The PDK used here is IHP SG13G2 with a modified .lib file: the timing, capacitance and power values were changed, while the .lef, .gds and wire RC files are unchanged. All results below are for the modified .lib, and differ from what the original PDK gives.

===== src/rtl/io_sequencer.sv =====
// io_sequencer: holds the CPU stalled across one IO operation. Inputs complete on a
// debounced press/release of the confirm key; outputs are shown for a fixed hold time.
module io_sequencer #(
  parameter int DEBOUNCE_CYCLES = 16,
  parameter int OUT_HOLD_CYCLES = 8
) (
  input  logic        clk,
  input  logic        reset,
  input  logic        io_req,
  input  logic        io_dir,
  input  logic [31:0] io_wdata,
  input  logic        confirm_key,
  input  logic [31:0] sw_data,
  output logic        cpu_stall,
  output logic        io_ack,
  output logic [31:0] io_rdata,
  output logic [31:0] num,
  output logic        output_flag,
  output logic        input_flag
);
  localparam int DB_W   = $clog2(DEBOUNCE_CYCLES + 1);
  localparam int HOLD_W = $clog2(OUT_HOLD_CYCLES + 1);

  typedef enum logic [2:0] {IDLE, IN_WAIT, IN_RELEASE, OUT_HOLD, ACK} state_t;

  state_t            state;
  logic              key_p0;
  logic              key_p1;
  logic              key_deb;
  logic [DB_W-1:0]   db_cnt;
  logic              key_press;
  logic              key_release;
  logic [HOLD_W-1:0] hold_cnt;

  // Reset gates the stall so every output reads 0 while reset is held.
  assign cpu_stall = reset & io_req & ~io_ack;

  // Synchronizer and debouncer. The flops reset to the released level (1) so a
  // key that is idle at reset release never looks like a press.
  always_ff @(posedge clk) begin
    if (!reset) begin
      key_p0      <= 1'b1;
      key_p1      <= 1'b1;
      key_deb     <= 1'b1;
      db_cnt      <= '0;
      key_press   <= 1'b0;
      key_release <= 1'b0;
    end else begin
      key_p0      <= confirm_key;
      key_p1      <= key_p0;
      key_press   <= 1'b0;
      key_release <= 1'b0;
      if (key_p1 == key_deb) begin
        db_cnt <= '0;
      end else if (db_cnt == DB_W'(DEBOUNCE_CYCLES - 1)) begin
        key_deb     <= key_p1;
        db_cnt      <= '0;
        key_press   <= ~key_p1;
        key_release <= key_p1;
      end else begin
        db_cnt <= db_cnt + DB_W'(1);
      end
    end
  end

  // Operation sequencer; events are only looked at in the state that wants them,
  // so presses elsewhere are simply dropped.
  always_ff @(posedge clk) begin
    if (!reset) begin
      state       <= IDLE;
      hold_cnt    <= '0;
      io_ack      <= 1'b0;
      io_rdata    <= '0;
      num         <= '0;
      output_flag <= 1'b0;
      input_flag  <= 1'b0;
    end else begin
      io_ack <= 1'b0;
      case (state)
        IDLE: begin
          if (io_req) begin
            if (io_dir) begin
              state       <= IN_WAIT;
              input_flag  <= 1'b1;
              output_flag <= 1'b0;
            end else begin
              state       <= OUT_HOLD;
              num         <= io_wdata;
              hold_cnt    <= '0;
              output_flag <= 1'b1;
              input_flag  <= 1'b0;
            end
          end
        end
        IN_WAIT: begin
          if (key_press) begin
            io_rdata <= sw_data;
            state    <= IN_RELEASE;
          end
        end
        IN_RELEASE: begin
          if (key_release) begin
            state      <= ACK;
            io_ack     <= 1'b1;
            input_flag <= 1'b0;
          end
        end
        OUT_HOLD: begin
          hold_cnt <= hold_cnt + HOLD_W'(1);
          if (hold_cnt == HOLD_W'(OUT_HOLD_CYCLES - 1)) begin
            state  <= ACK;
            io_ack <= 1'b1;
          end
        end
        ACK:     state <= IDLE;
        default: state <= IDLE;
      endcase
    end
  end
endmodule


===== config.mk =====
export PLATFORM = ihp-sg13g2
export DESIGN_NAME = io_sequencer
export DESIGN_NICKNAME = d
export VERILOG_FILES = /design/src/rtl/io_sequencer.sv
export SDC_FILE = /design/constraint.sdc
export NUM_CORES = 1
export LEC_CHECK = 0
export BUFFER_PORTS_ARGS = -buffer_cell sg13g2_buf_2
export CORE_ASPECT_RATIO = 1.4
export CORE_UTILIZATION = 30
export CTS_BUF_LIST = sg13g2_buf_8
export DETAILED_ROUTE_END_ITERATION = 8
export GPL_ROUTABILITY_DRIVEN = 1
export HOLD_SLACK_MARGIN = 0.02
export LIB_FILES = /design/modified/sg13g2_stdcell_typ_1p20V_25C.lib
export REMOVE_ABC_BUFFERS = 1
export SLEW_MARGIN = 20
export SYNTH_ARGS = -nofsm -noshare
export SYNTH_HDL_FRONTEND = slang
export SYNTH_SLANG_ARGS = --single-unit

===== constraint.sdc =====
create_clock -name clk -period 1.5 [get_ports clk]
set_input_delay 0.3 -clock clk [delete_from_list [all_inputs] [get_ports clk]]
set_output_delay 0.3 -clock clk [all_outputs]
set_load 0.005 [all_outputs]

===== ihp-sg13g2_excerpts/config.mk =====
# Some lines of ihp-sg13g2/config.mk
# A value set with ?= is a default, which the design's own settings replace.
export DONT_USE_CELLS += \
sg13g2_lgcp_1 \
sg13g2_sighold \
sg13g2_slgcp_1 \
sg13g2_dfrbp_2
export IO_PLACER_V ?= Metal2
export IO_PLACER_H ?= Metal3
export MIN_ROUTING_LAYER    ?= Metal2
export MAX_ROUTING_LAYER    ?= Metal5

===== ihp-sg13g2_excerpts/tech.lef =====
# Some lines of ihp-sg13g2/lef/sg13g2_tech.lef
LAYER Metal2
  TYPE ROUTING ;
  DIRECTION VERTICAL ;
  PITCH 0.48 ;
  WIDTH 0.20 ;
END Metal2
LAYER Metal3
  TYPE ROUTING ;
  DIRECTION HORIZONTAL ;
  PITCH 0.42 ;
  WIDTH 0.20 ;
END Metal3
LAYER Metal4
  TYPE ROUTING ;
  DIRECTION VERTICAL ;
  PITCH 0.48 ;
  WIDTH 0.20 ;
END Metal4
LAYER Metal5
  TYPE ROUTING ;
  DIRECTION HORIZONTAL ;
  PITCH 0.42 ;
  WIDTH 0.20 ;
END Metal5
# Some lines of ihp-sg13g2/lef/sg13g2_stdcell.lef
SITE CoreSite
  CLASS CORE ;
  SIZE 0.48 BY 3.78 ;
END CoreSite

===== ihp-sg13g2_excerpts/setRC.tcl =====
# Some lines of ihp-sg13g2/setRC.tcl
# Resistance in kohm and capacitance in pF, per um of wire. Final timing uses extracted values instead.
set_layer_rc -layer Metal2 -resistance 2.53519E-03 -capacitance 1.69121E-04
set_layer_rc -layer Metal3 -resistance 1.54329E-03 -capacitance 1.82832E-04
set_layer_rc -layer Metal4 -resistance 6.31424E-04 -capacitance 1.66454E-04
set_layer_rc -layer Metal5 -resistance 6.84051E-04 -capacitance 8.57431E-05
set_wire_rc -signal -resistance 2.07259E-03 -capacitance 1.73072E-04
set_wire_rc -clock -resistance 2.48603E-03 -capacitance 1.44812E-04

===== ihp-sg13g2_excerpts/modified/cells.lib =====
/* Modified .lib (not the original IHP SG13G2 values) */
/* Excerpt of the modified library that the flow read. Cells: for some kinds of gate, the type with
   the most total area after synthesis of run 1. Some cells of the worst setup path after layout of
   run 1 are included. Some of that path's arcs have their delay table, with only the index points
   near the path's slews and loads. Of an arc's conditions, only those that set its delay on the
   path are kept. The other tables are samples, cut to their first index points. Everything else is
   left out. */
/* /design/modified/sg13g2_stdcell_typ_1p20V_25C.lib (modified) */
library (sg13g2_stdcell_typ_1p20V_25C) {
  delay_model : table_lookup;
  capacitive_load_unit (1,pf);
  leakage_power_unit : "1pW";
  time_unit : "1ns";
  voltage_unit : "1V";
  input_threshold_pct_fall : 50;
  input_threshold_pct_rise : 50;
  nom_voltage : 1.2;
  output_threshold_pct_fall : 50;
  output_threshold_pct_rise : 50;
  slew_lower_threshold_pct_fall : 20;
  slew_lower_threshold_pct_rise : 20;
  slew_upper_threshold_pct_fall : 80;
  slew_upper_threshold_pct_rise : 80;
  power_lut_template (POWER_7x7ds1) {
    variable_1 : input_transition_time;
    variable_2 : total_output_net_capacitance;
  }
  lu_table_template (TIMING_DELAY_7x7ds1) {
    variable_1 : input_net_transition;
    variable_2 : total_output_net_capacitance;
  }
  power_lut_template (passive_POWER_7x1ds1) {
    variable_1 : input_transition_time;
  }
  cell (sg13g2_a21oi_1) {
    area : 9.072;
    cell_leakage_power : 72.1205;
    pin (Y) {
      direction : "output";
      function : "!((A1*A2)+B1)";
      max_capacitance : 0.3;
      internal_power () {
        related_pin : "B1";
        rise_power (POWER_7x7ds1) {
          index_1 ("0.0186, 0.0966, 0.174");
          index_2 ("0.001, 0.0234, 0.039");
          values ( \
            "0.00220478, 0.00264468, 0.0026041", \
            "0.00214634, 0.00240001, 0.00244723", \
            "0.00229774, 0.00232475, 0.00238325" \
          );
        }
      }
    }
    pin (A1) {
      direction : "input";
      capacitance : 0.00274267;
    }
    pin (A2) {
      direction : "input";
      capacitance : 0.00277504;
    }
    pin (B1) {
      direction : "input";
      capacitance : 0.00261924;
    }
  }
  cell (sg13g2_a221oi_1) {
    area : 14.5152;
    pin (Y) {
      direction : "output";
      function : "!((A1*A2)+(B1*B2)+C1)";
      max_capacitance : 0.3;
      timing () {
        related_pin : "A2";
        timing_sense : negative_unate;
        timing_type : combinational;
        when : "(A1 * B1 * !B2 * !C1)";
        cell_rise (TIMING_DELAY_7x7ds1) {
          index_1 ("0.0186, 0.0966, 0.174");
          index_2 ("0.001, 0.0234");
          values ( \
            "0.109131, 0.292817", \
            "0.136977, 0.321819", \
            "0.155894, 0.343364" \
          );
        }
      }
    }
    pin (A1) {
      direction : "input";
      capacitance : 0.00269956;
    }
    pin (A2) {
      direction : "input";
      capacitance : 0.00273225;
    }
    pin (B1) {
      direction : "input";
      capacitance : 0.00266132;
    }
    pin (B2) {
      direction : "input";
      capacitance : 0.00274874;
    }
    pin (C1) {
      direction : "input";
      capacitance : 0.00259887;
    }
  }
  cell (sg13g2_and2_1) {
    area : 9.072;
    cell_leakage_power : 108.712;
    pin (X) {
      direction : "output";
      function : "(A*B)";
      max_capacitance : 0.3;
      timing () {
        related_pin : "A";
        timing_sense : positive_unate;
        timing_type : combinational;
        cell_rise (TIMING_DELAY_7x7ds1) {
          index_1 ("0.0186, 0.0966, 0.174");
          index_2 ("0.001, 0.0234, 0.039");
          values ( \
            "0.0570158, 0.116171, 0.153755", \
            "0.084699, 0.144691, 0.18221", \
            "0.102865, 0.163568, 0.201281" \
          );
        }
      }
    }
    pin (A) {
      direction : "input";
      capacitance : 0.00261884;
    }
    pin (B) {
      direction : "input";
      capacitance : 0.0026122;
    }
  }
  cell (sg13g2_buf_1) {
    area : 7.2576;
    pin (X) {
      direction : "output";
      function : "A";
      max_capacitance : 0.3;
      timing () {
        related_pin : "A";
        timing_sense : positive_unate;
        timing_type : combinational;
        cell_fall (TIMING_DELAY_7x7ds1) {
          index_1 ("0.0186, 0.0966, 0.174");
          index_2 ("0.001, 0.0234");
          values ( \
            "0.0421586, 0.0863128", \
            "0.068385, 0.113709", \
            "0.0843368, 0.130771" \
          );
        }
      }
    }
    pin (A) {
      direction : "input";
      capacitance : 0.00205968;
    }
  }
  cell (sg13g2_buf_8) {
    area : 23.5872;
    cell_leakage_power : 318.637;
    pin (X) {
      direction : "output";
      function : "A";
      max_capacitance : 2.4;
    }
    pin (A) {
      direction : "input";
      capacitance : 0.00779486;
    }
  }
  cell (sg13g2_dfrbpq_1) {
    area : 48.9888;
    cell_leakage_power : 372.677;
    pin (Q) {
      direction : "output";
      function : "IQ";
      max_capacitance : 0.3;
      timing () {
        related_pin : "CLK";
        timing_sense : non_unate;
        timing_type : rising_edge;
        cell_fall (TIMING_DELAY_7x7ds1) {
          index_1 ("0.0186, 0.0966");
          index_2 ("0.0234, 0.039");
          values ( \
            "0.19448, 0.22667", \
            "0.229573, 0.261891" \
          );
        }
      }
    }
    pin (CLK) {
      direction : "input";
      capacitance : 0.00224344;
      internal_power () {
        rise_power (passive_POWER_7x1ds1) {
          index_1 ("0.0186, 0.0966");
          values ( \
            "0.0148027, 0.0142851" \
          );
        }
      }
    }
    pin (D) {
      direction : "input";
      capacitance : 0.00114989;
    }
    pin (RESET_B) {
      direction : "input";
      capacitance : 0.00412019;
    }
    ff (IQ,IQN) {
      clear : "RESET_B'";
      clocked_on : "CLK";
      next_state : "D";
    }
  }
  cell (sg13g2_inv_1) {
    area : 5.4432;
    cell_leakage_power : 34.0217;
    pin (Y) {
      direction : "output";
      function : "!(A)";
      max_capacitance : 0.3;
    }
    pin (A) {
      direction : "input";
      capacitance : 0.00243733;
    }
  }
  cell (sg13g2_inv_4) {
    area : 10.8864;
    pin (Y) {
      direction : "output";
      function : "!(A)";
      max_capacitance : 1.2;
      timing () {
        related_pin : "A";
        timing_sense : negative_unate;
        timing_type : combinational;
        cell_fall (TIMING_DELAY_7x7ds1) {
          index_1 ("0.0966, 0.174, 0.3294");
          index_2 ("0.001, 0.0936");
          values ( \
            "0.043813, 0.161217", \
            "0.0547094, 0.207729", \
            "0.0683011, 0.277363" \
          );
        }
      }
    }
    pin (A) {
      direction : "input";
      capacitance : 0.00953793;
    }
  }
  cell (sg13g2_mux2_1) {
    area : 18.144;
    cell_leakage_power : 157.657;
    pin (X) {
      direction : "output";
      function : "(!S*A0)+(S*A1)";
      max_capacitance : 0.3;
      timing () {
        related_pin : "S";
        timing_sense : negative_unate;
        timing_type : combinational;
        when : "(A0 * !A1)";
        cell_fall (TIMING_DELAY_7x7ds1) {
          index_1 ("0.0966, 0.174");
          index_2 ("0.001, 0.0234, 0.039");
          values ( \
            "0.237349, 0.328436, 0.378459", \
            "0.266707, 0.357631, 0.40786" \
          );
        }
      }
    }
    pin (A0) {
      direction : "input";
      capacitance : 0.00247469;
    }
    pin (A1) {
      direction : "input";
      capacitance : 0.0025673;
    }
    pin (S) {
      direction : "input";
      capacitance : 0.00449478;
    }
  }
  cell (sg13g2_nand2_1) {
    area : 7.2576;
    cell_leakage_power : 41.4353;
    pin (Y) {
      direction : "output";
      function : "!(A*B)";
      max_capacitance : 0.3;
      internal_power () {
        related_pin : "B";
        rise_power (POWER_7x7ds1) {
          index_1 ("0.0186, 0.0966");
          index_2 ("0.001, 0.0234");
          values ( \
            "0.00138107, 0.00148553", \
            "0.00127306, 0.00138915" \
          );
        }
      }
    }
    pin (A) {
      direction : "input";
      capacitance : 0.00236646;
    }
    pin (B) {
      direction : "input";
      capacitance : 0.00244206;
    }
  }
  cell (sg13g2_nand3b_1) {
    area : 12.7008;
    pin (Y) {
      direction : "output";
      function : "!(!A_N*B*C)";
      max_capacitance : 0.3;
      timing () {
        related_pin : "C";
        timing_sense : negative_unate;
        timing_type : combinational;
        cell_rise (TIMING_DELAY_7x7ds1) {
          index_1 ("0.0186, 0.0966, 0.174");
          index_2 ("0.001, 0.0234, 0.039");
          values ( \
            "0.0255228, 0.0778583, 0.113124", \
            "0.0503228, 0.113276, 0.149291", \
            "0.0646768, 0.142136, 0.181647" \
          );
        }
      }
    }
    pin (A_N) {
      direction : "input";
      capacitance : 0.0018225;
    }
    pin (B) {
      direction : "input";
      capacitance : 0.00243793;
    }
    pin (C) {
      direction : "input";
      capacitance : 0.00245167;
    }
  }
  cell (sg13g2_nor2_1) {
    area : 7.2576;
    cell_leakage_power : 75.4604;
    pin (Y) {
      direction : "output";
      function : "!(A+B)";
      max_capacitance : 0.3;
      timing () {
        related_pin : "A";
        timing_sense : negative_unate;
        timing_type : combinational;
        cell_rise (TIMING_DELAY_7x7ds1) {
          index_1 ("0.0186, 0.0966");
          index_2 ("0.001, 0.0234");
          values ( \
            "0.0377531, 0.155625", \
            "0.0590495, 0.183636" \
          );
        }
      }
    }
    pin (A) {
      direction : "input";
      capacitance : 0.00328393;
    }
    pin (B) {
      direction : "input";
      capacitance : 0.00315258;
    }
  }
  cell (sg13g2_o21ai_1) {
    area : 9.072;
    cell_leakage_power : 62.0536;
    pin (Y) {
      direction : "output";
      function : "!((A1+A2)*B1)";
      max_capacitance : 0.3;
      timing () {
        related_pin : "A1";
        timing_sense : negative_unate;
        timing_type : combinational;
        cell_rise (TIMING_DELAY_7x7ds1) {
          index_1 ("0.0186, 0.0966, 0.174");
          index_2 ("0.001, 0.0234");
          values ( \
            "0.051468, 0.172193", \
            "0.0734182, 0.197145", \
            "0.0876907, 0.218499" \
          );
        }
      }
    }
    pin (A1) {
      direction : "input";
      capacitance : 0.00337155;
    }
    pin (A2) {
      direction : "input";
      capacitance : 0.0033406;
    }
    pin (B1) {
      direction : "input";
      capacitance : 0.00320963;
    }
  }
  cell (sg13g2_tiehi) {
    area : 7.2576;
    cell_leakage_power : 41.8076;
    pin (L_HI) {
      direction : "output";
      function : "1";
    }
  }
  cell (sg13g2_xnor2_1) {
    area : 14.5152;
    cell_leakage_power : 118.808;
    pin (Y) {
      direction : "output";
      function : "!(A^B)";
      max_capacitance : 0.3;
      timing () {
        related_pin : "A";
        timing_sense : non_unate;
        timing_type : combinational;
        cell_rise (TIMING_DELAY_7x7ds1) {
          index_1 ("0.0186, 0.0966");
          index_2 ("0.001, 0.0234, 0.039");
          values ( \
            "0.070171, 0.240475, 0.356488", \
            "0.1057, 0.281972, 0.398454" \
          );
        }
      }
    }
    pin (A) {
      direction : "input";
      capacitance : 0.00618397;
    }
    pin (B) {
      direction : "input";
      capacitance : 0.00559714;
    }
  }
}

# results with the modified .lib
---- Word level (Yosys, flattened, before mapping) ----
Index checks and enable logic that the tools add are counted.
W data, S select, Z words.
cells by class
  add/subtract/negate cells ............... 2
  eq/ne operators ......................... 11
  mux-type cells .......................... 17
  bitwise gates (word level) .............. 8
  reductions and logical operators ........ 12
operators with widths
  kind                   count
  $mux W3                4
  $pmux W3 S4            1
  $ne A2 B2 Y1 const B   5
  $reduce_and A3 Y1      3
  $mux W4                2
  $pmux W4 S2            1
  $eq A3 B2 Y1 const B   2
  $mux W1                6
  $not A1 Y1             6
  $reduce_and A2 Y1      3
  $reduce_or A3 Y1       2
  $add A5 B1 Y5 const B  1
  $eq A5 B4 Y1 const B   1
  $add A4 B1 Y4 const B  1
  $eq A4 B3 Y1 const B   1
  $pmux W1 S2            2
  $reduce_and A4 Y1      1
  $reduce_bool A2 Y1     2
  $eq A3 B1 Y1 const B   1
  $logic_not A3 Y1       1
  $and A1 B1 Y1          2
  $mux W2                1
  $eq A1 B1 Y1           1
word-level totals
  bits in registers ....................... 84
  input bits .............................. 69
  word-level logic and storage cells ...... 63

---- Longest topological paths before layout ----
Gate-level depths: netlist of run 1.
  depth after elaboration ................. 3
  mapped depth ............................ 7

---- Worst setup path after synthesis of run 1 ----
OpenSTA, ideal clock, no wires.
  kind .................................... input port to output port
  start point ............................. input port reset
  end point ............................... output port cpu_stall
  arrival time ............................ 594 ps
  data required time ...................... 1,200 ps
  path slack .............................. 606 ps
  stages on the path ...................... 4
  buffers on the path ..................... 2
  path through ............................ buf_8 -> inv_1 -> buf_1 -> nor3_1
on the way
  longest elaborated chain between the ends .. 2
RTL lines
  what                         RTL line  RTL
  from (decl)                  8         input logic reset,
  $and A1 B1 Y1 (2 in series)  36        assign cpu_stall = reset & io_req & ~io_ack;
  to (decl)                    14        output logic cpu_stall,
No other way between the ends.

---- Worst setup path after layout of run 1 ----
  start point ............................. register state[1]
  end point ............................... register state[1]
on the way
  longest elaborated chain between the ends .. 3
  elaborated cells between the ends (all ways) .. 10
RTL lines
  what                                        RTL line  RTL
  from (decl)                                 26        state_t state;
  from (signal assigned)                      70        state <= IDLE;
  from (signal assigned)                      83        state <= IN_WAIT;
  from (signal assigned)                      87        state <= OUT_HOLD;
  $eq A3 B2 Y1, or another cell as far along  79        case (state)
  $ne A2 B2 Y1 (no line)                      --
  $reduce_and A4 Y1 (no line)                 --
Parallel ways exist; a longest one is shown, timed or not.
A chain may end at the register's enable or synchronous reset.

---- Use of the excerpt's cells after synthesis of run 1 ----
cells by type
  cell type         count  area of all instances (µm²)
  dfrbpq_1          84     4,115.1
  a21oi_1           68     616.9
  nand2_1           71     515.3
  o21ai_1           35     317.5
  buf_8             5      117.9
  buf_1             16     116.1
  nor2_1            9      65.3
  xnor2_1           4      58.1
  inv_1             7      38.1
  and2_1            4      36.3
  mux2_1            1      18.1
  a221oi_1          1      14.5
  nand3b_1          1      12.7
  inv_4             1      10.9
  tiehi             1      7.3
  other types (17)  73     771.1
  all cells         381    6,831.2

---- Slew, load and delay along the final worst setup path of run 1 ----
Extracted parasitics: loads include the wires, and delays are computed at the effective capacitance, not at the whole load.
launch
  kind .................................... flip-flop to flip-flop
  clock arrival at the launching flip-flop .. 0.1688 ns
arcs
  cell type  timing arc  edge in and out  input wire delay (ns)  input transition (ns)  fanout  load (pF)  arc delay (ns)
  dfrbpq_1   CLK -> Q    rise -> fall     0.0000                 0.0219                 6       0.0310     0.2111
  buf_1      A -> X      fall -> fall     0.0006                 0.0935                 4       0.0138     0.0931
  nand3b_1   C -> Y      fall -> rise     0.0001                 0.0418                 5       0.0343     0.1131
  inv_4      A -> Y      rise -> fall     0.0001                 0.1261                 1       0.0042     0.0524
  a221oi_1   A2 -> Y     fall -> rise     0.0000                 0.0359                 1       0.0099     0.1882
  mux2_1     S -> X      rise -> fall     0.0001                 0.1707                 1       0.0027     0.2725
end of the path
  arrival time ............................ 1.1002 ns
  data required time ...................... 1.5552 ns
  path slack .............................. 0.4550 ns

# results with the modified .lib
==> flow_summary_export.csv, run 1 <==
group,metric,value,unit
outcome,run_status,"finished, violations left",
outcome,failed_checks,"fanout limit",
clocking,cts_tree,"built",
critical_path,critPathMaxStageDelay,0.27,ns
die,rows,46,
die,die_w,163,µm
grt,grt_pass1_vias,3361,
drt,ant_nets,0,
critical_path,cp.arrival,1.10,ns
clocking,clk_pin_slew,0.02,ns
timing,drv_slew,0,
timing,timing.fmax,957,MHz
timing,slew_headroom,0.906,
clocking,cts_buffers,17,
drt,via_count,3202,
synth,synth_cell_type_count,32,
run,cap_violations,0,
timing,grt_setup_unrepaired,"false",
timing,period_needed,1.05,ns
synth,postSynthCellCount,381,
grt,grt.total_usage,0.0595,
critical_path,worstPathMaxFanout,6,
grt,grt_antenna_before_repair,0,
drt,wire_per_inst,23.5,µm
final_layout,diodes,0,
hold_path,worstHoldPathType,"reg -> reg",
die,die_h,214,µm
place,port-buffer-count,136,
die,core,0.0221,mm²
critical_path,crit_chain,"buf_1, nand3b_1, inv_4, a221oi_1, mux2_1",
synth,ys_dominant_reg_cell,"dfrbpq_1",
timing,worst_slew_pin_slew,0.235,ns
synth,syn_area_per_cell,17.9,µm²
clocking,cts-htree-levels,4,
final_layout,drive_gt1_frac,0.252,
place,dp.cells,609,
clocking,postCtsSetupRepairBufs,0,
clocking,cts_root_buf,"buf_8",
power,vdd_drop_max,14.3,mV
power,cellPowerDensity,682,mW/mm²
final_layout,syn_to_final_growth,32.6,%
die,nWellTaps,0,
drt,drtIter0Drc,116,
critical_path,worstSetupEndpointType,"flop",
place,hpwl,12200,µm
critical_path,cpMaxStageDelayCell,"mux2_1",
power,p_leak,601,nW
critical_path,required,1.56,ns
timing,timing.final.crit_share,0.697,
timing,setup_viol,0,
grt,grt_max_degree,17,
drt,drt-total-wl,15000,µm
grt,grt.overflow.total,0,
timing,final-hold-violation-count,0,
final_layout,design_area,0.00906,mm²
timing,finClkSkew,0.00256,ns
die,ios,137,
synth,syn-cell-area,0.00683,mm²
place,placed_area,0.00859,mm²
synth,synth-seq-area-share,0.602,
critical_path,crit_path_start_kind,"flop",
die,start_util,0.309,
critical_path,critical_path_class,"reg -> reg",
drt,dr.pass1.iters,4,
clocking,holdBufCountCts,0,
clocking,cts_num_sinks,84,
clocking,insertion_delay,0.17,ns
synth,synth-warning-count,1,
timing,setup_tns,0,ns
drt,viasPerCell,5.02,
place,gp_congestion,0.575,
synth,ys_ff_latch,84,
final_layout,fin_nets,697,
die,dieArea,0.0347,mm²
final_layout,layout.cells.non_filler,638,
clocking,clockBufferDepth,2,
drt,drc,0,
final_layout,fillers,1403,
clocking,ctsResizeCount,0,
timing,drv_fanout,1,
grt,grt_pass1_wl,22700,µm
[where the power goes]
group,internal [mW],switching (mW)
Clock,1.10,0.548
Combinational,0.171,0.158
Sequential,4.17,0.0246
[logic make-up after synthesis]
logic type,after synthesis,synth area share
DFF,84,0.602
xor gates and xnor gates,7,0.0149
buffers and inverters,37,0.0590
AOI/OAI and AO/OA,105,0.141
and+or+nand+nor,146,0.179
other,1,0.00106
muxes,1,0.00266
[critical path, delay by kind of cell, from the launching register on]
family | cells | cell delay, ns
AO/OA/AOI/OAI | 1 | 0.19
multiplexers | 1 | 0.27
AND/OR/NAND/NOR | 1 | 0.11
buffers and inverters | 2 | 0.14
flip-flops | 1 | 0.21
[layer usage]
metal,up-vias,routed length (µm),GRT usage
Metal4,0,149,0.000523
Metal3,29,7000,0.0983
Metal5,-,0,0
Metal1,1754,-,-
Metal2,1419,7850,0.144
[cells in the final DEF (no fill, tap or decap), types with 4 or more instances in the layout]
master | Yosys | layout
buf_2 | 5 | 137
dfrbpq_1 | 84 | 84
tiehi | 1 | 84
nand2_1 | 71 | 71
a21oi_1 | 68 | 68
nand2b_1 | 38 | 38
buf_1 | 16 | 37
o21ai_1 | 35 | 35
inv_1 | 7 | 19
buf_8 | 5 | 17
nor2_1 | 9 | 9
nand3_1 | 7 | 7
xnor2_1 | 4 | 4
and2_1 | 4 | 4
[cell usage after synthesis, drive strengths merged (2+ instances only)]
cell    instances  share of area
nand3           7         0.0093
nor2b           2         0.0032
nand2b         39          0.053
nor3            4         0.0064
nand4           3         0.0048
inv             8         0.0072
o21ai          35          0.046
buf            29          0.052
and4            2         0.0042
nor2           11          0.013
a21oi          68          0.090
and2            4         0.0053
dfrbpq         84           0.60
nand2          71          0.075
xnor2           4         0.0085
xor2            3         0.0064
[area by class of cell]
type | count | area, µm² | share of cell area
clock buffer | 17 | 401 | 0.0443
clock inverter | 12 | 65.3 | 0.00721
inverter | 8 | 49.0 | 0.00541
multi-input combinational | 259 | 2310 | 0.255
sequential | 84 | 4120 | 0.454
tie | 84 | 610 | 0.0673
timing repair buffer | 174 | 1510 | 0.167
[path summary, 6_finish.rpt]
kind                 start  endpoint  slack, ns  cells past startpoint
hold / removal      key_p0    key_p1       0.24                      1
setup reg to reg  state[1]  state[1]       0.45                      5
hold reg to reg     key_p0    key_p1       0.24                      1
setup / recovery  state[1]  state[1]       0.45                      5
[metrics by stage]
stage	hold WS, ns	power (mW)	setup slack [ns]	util
4_1_cts	0.239	6.23	0.431	0.410
3_3_place_gp	0.227	4.54	0.360	0.388
6_report	0.240	6.18	0.455	0.410
5_1_grt	0.238	6.36	0.343	0.410
3_5_place_dp	0.233	4.55	0.341	0.388
2_1_floorplan	0.222	4.36	0.0375	-
[sequential cells by signal, indices dropped and copies added, names as in the netlist]
signal / flops
io_rdata: 32
num: 32
db_cnt: 5
hold_cnt: 4
state: 3
input_flag: 1
io_ack: 1
key_deb: 1
key_p0: 1
key_p1: 1
key_press: 1
key_release: 1
output_flag: 1
No activity file was read; power rests on OpenSTA's default activity.
==> inputs of run 2 (changes only) <==
==> constraint.sdc (replaced) <==
create_clock -name clk -period 1 [get_ports clk]
set_input_delay 0.2 -clock clk [delete_from_list [all_inputs] [get_ports clk]]
set_output_delay 0.2 -clock clk [all_outputs]
set_load 0.005 [all_outputs]
# results with the modified .lib
==> run 2 against run 1 <==
The run still ends with fanout limit unresolved. Largest power group unchanged. Sequential power increased by 50%. Count of clock-buffer cells in the layout did not move. Fmax increased by 12%.
==> flow_summary_export.csv, run 2 (synthesis gave the netlist of run 1 again) <==
group,metric,value,unit
drt,drtIter0Drc,127,
timing,final-hold-violation-count,0,
grt,grt_pass1_wl,23600,µm
clocking,cts_root_buf,"buf_8",
final_layout,final_cell_mix,"buf_2, tiehi, dfrbpq_1, nand2_1, a21oi_1",
drt,drt-total-wl,15400,µm
grt,grt_pass1_vias,3393,
power,p_leak,594,nW
die,core,0.0221,mm²
critical_path,critPathMaxStageDelay,0.26,ns
clocking,clk_pin_slew,0.02,ns
die,dieArea,0.0347,mm²
final_layout,layout_commonest_cell,"buf_2",
die,start_util,0.309,
critical_path,r2r_cells,4,
critical_path,crit_buf_inv,0,
grt,grt.total_usage,0.0613,
clocking,cts-htree-levels,4,
timing,drv_slew,0,
critical_path,r2r_start,"hold_cnt[1]",
power,vdd_drop_max,13.7,mV
critical_path,cp.arrival,0.99,ns
power,power,9.32,mW
die,nWellTaps,0,
hold_path,hp-start,"confirm_key",
die,rows,46,
place,hpwl,12600,µm
timing,grt_setup_unrepaired,"false",
place,port-buffer-count,136,
die,die_h,214,µm
clocking,clockBufferDepth,2,
final_layout,fin_nets,706,
clocking,insertion_delay,0.17,ns
timing,slew_headroom,0.911,
final_layout,reg_top3,"io_rdata x32, num x32, db_cnt x5",
timing,hold_ws,0.157,ns
critical_path,cpMaxStageDelayCell,"mux2_1",
grt,grt.overflow.total,0,
timing,period_needed,0.935,ns
clocking,holdBufCountCts,0,
final_layout,diodes,0,
timing,setup_viol,0,
critical_path,crit_path_start_kind,"flop",
run,cap_violations,0,
die,die_w,163,µm
grt,grt_max_degree,17,
power,cellPowerDensity,1010,mW/mm²
timing,timing.fmax,1070,MHz
timing,worst_slew_pin_slew,0.223,ns
hold_path,worstHoldPathType,"in -> reg",
outcome,run_status,"finished, violations left",
grt,grt_antenna_before_repair,0,
place,gp_congestion,0.555,
clocking,cts_buffers,17,
drt,wire_per_inst,23.8,µm
place,place_ws,-0.0227,ns
clocking,cts_num_sinks,84,
outcome,failed_checks,"fanout limit",
critical_path,worst-path-stages,4,
final_layout,syn_to_final_growth,34.6,%
critical_path,critical_path_class,"reg -> reg",
drt,via_count,3257,
drt,viasPerCell,5.03,
die,ios,137,
critical_path,worstSetupEndpointType,"flop",
clocking,cts_tree,"built",
final_layout,layout.cells.non_filler,647,
drt,drc,0,
drt,ant_nets,0,
timing,timing.final.crit_share,0.935,
critical_path,crit_chain,"and2_1, nand3_1, a221oi_1, mux2_1",
timing,drv_fanout,1,
critical_path,cp-startpoint,"hold_cnt[1]",
timing,finClkSkew,0.00456,ns
timing,layout_setup_ws,0.0653,ns
drt,dr.pass1.iters,4,
critical_path,required,1.05,ns
critical_path,cp_top_family,"multiplexers",
critical_path,worstPathMaxFanout,3,
final_layout,drive_gt1_frac,0.269,
place,dp.cells,615,
hold_path,whs_path_depth,2,
run 2: layout make-up:
cell class | count | area [µm²]
Clock inverter | 12 | 65.3
Tie cell | 84 | 610
Fill cell | 1407 | 12900
Inverter | 8 | 49.0
Clock buffer | 17 | 401
Sequential cell | 84 | 4120
Timing Repair Buffer | 183 | 1640
Multi-Input combinational cell | 259 | 2310
run 2: final timing paths:
check / endpoint / slack, ns
min reg2reg: key_p1 / 0.24
min: key_p0 / 0.16
max: state[1] / 0.07
max reg2reg: state[1] / 0.07
run 2: per-layer routing:
layer | wire (µm) | up-vias | GRT usage
Metal1 | - | 1772 | -
Metal2 | 8410 | 1450 | 0.153
Metal3 | 6930 | 35 | 0.0976
Metal4 | 90 | 0 | 0
Metal5 | 0 | - | 0
run 2: stage by stage:
step                utilization  instance area, µm²  setup TNS (ns)
finish                    0.416                9190               0
global placement          0.393                8690               0
floorplan                     -                7080          -14.14
global route              0.416                9190               0
CTS                       0.414                9160               0
detailed placement        0.393                8700         -0.0934
run 2: repair_timing:
item / in CTS / in global routing
setup endpoints to repair: 2 / 18
resized for setup: 0 / 3
pin swaps: 1 / 2
setup buffers: 0 / 3
run 2: power by group:
part	internal, mW	switching (mW)	total, mW
registers	6.26	0.0370	6.29
logic	0.295	0.244	0.539
clock network	1.66	0.826	2.48
total	8.21	1.11	9.32
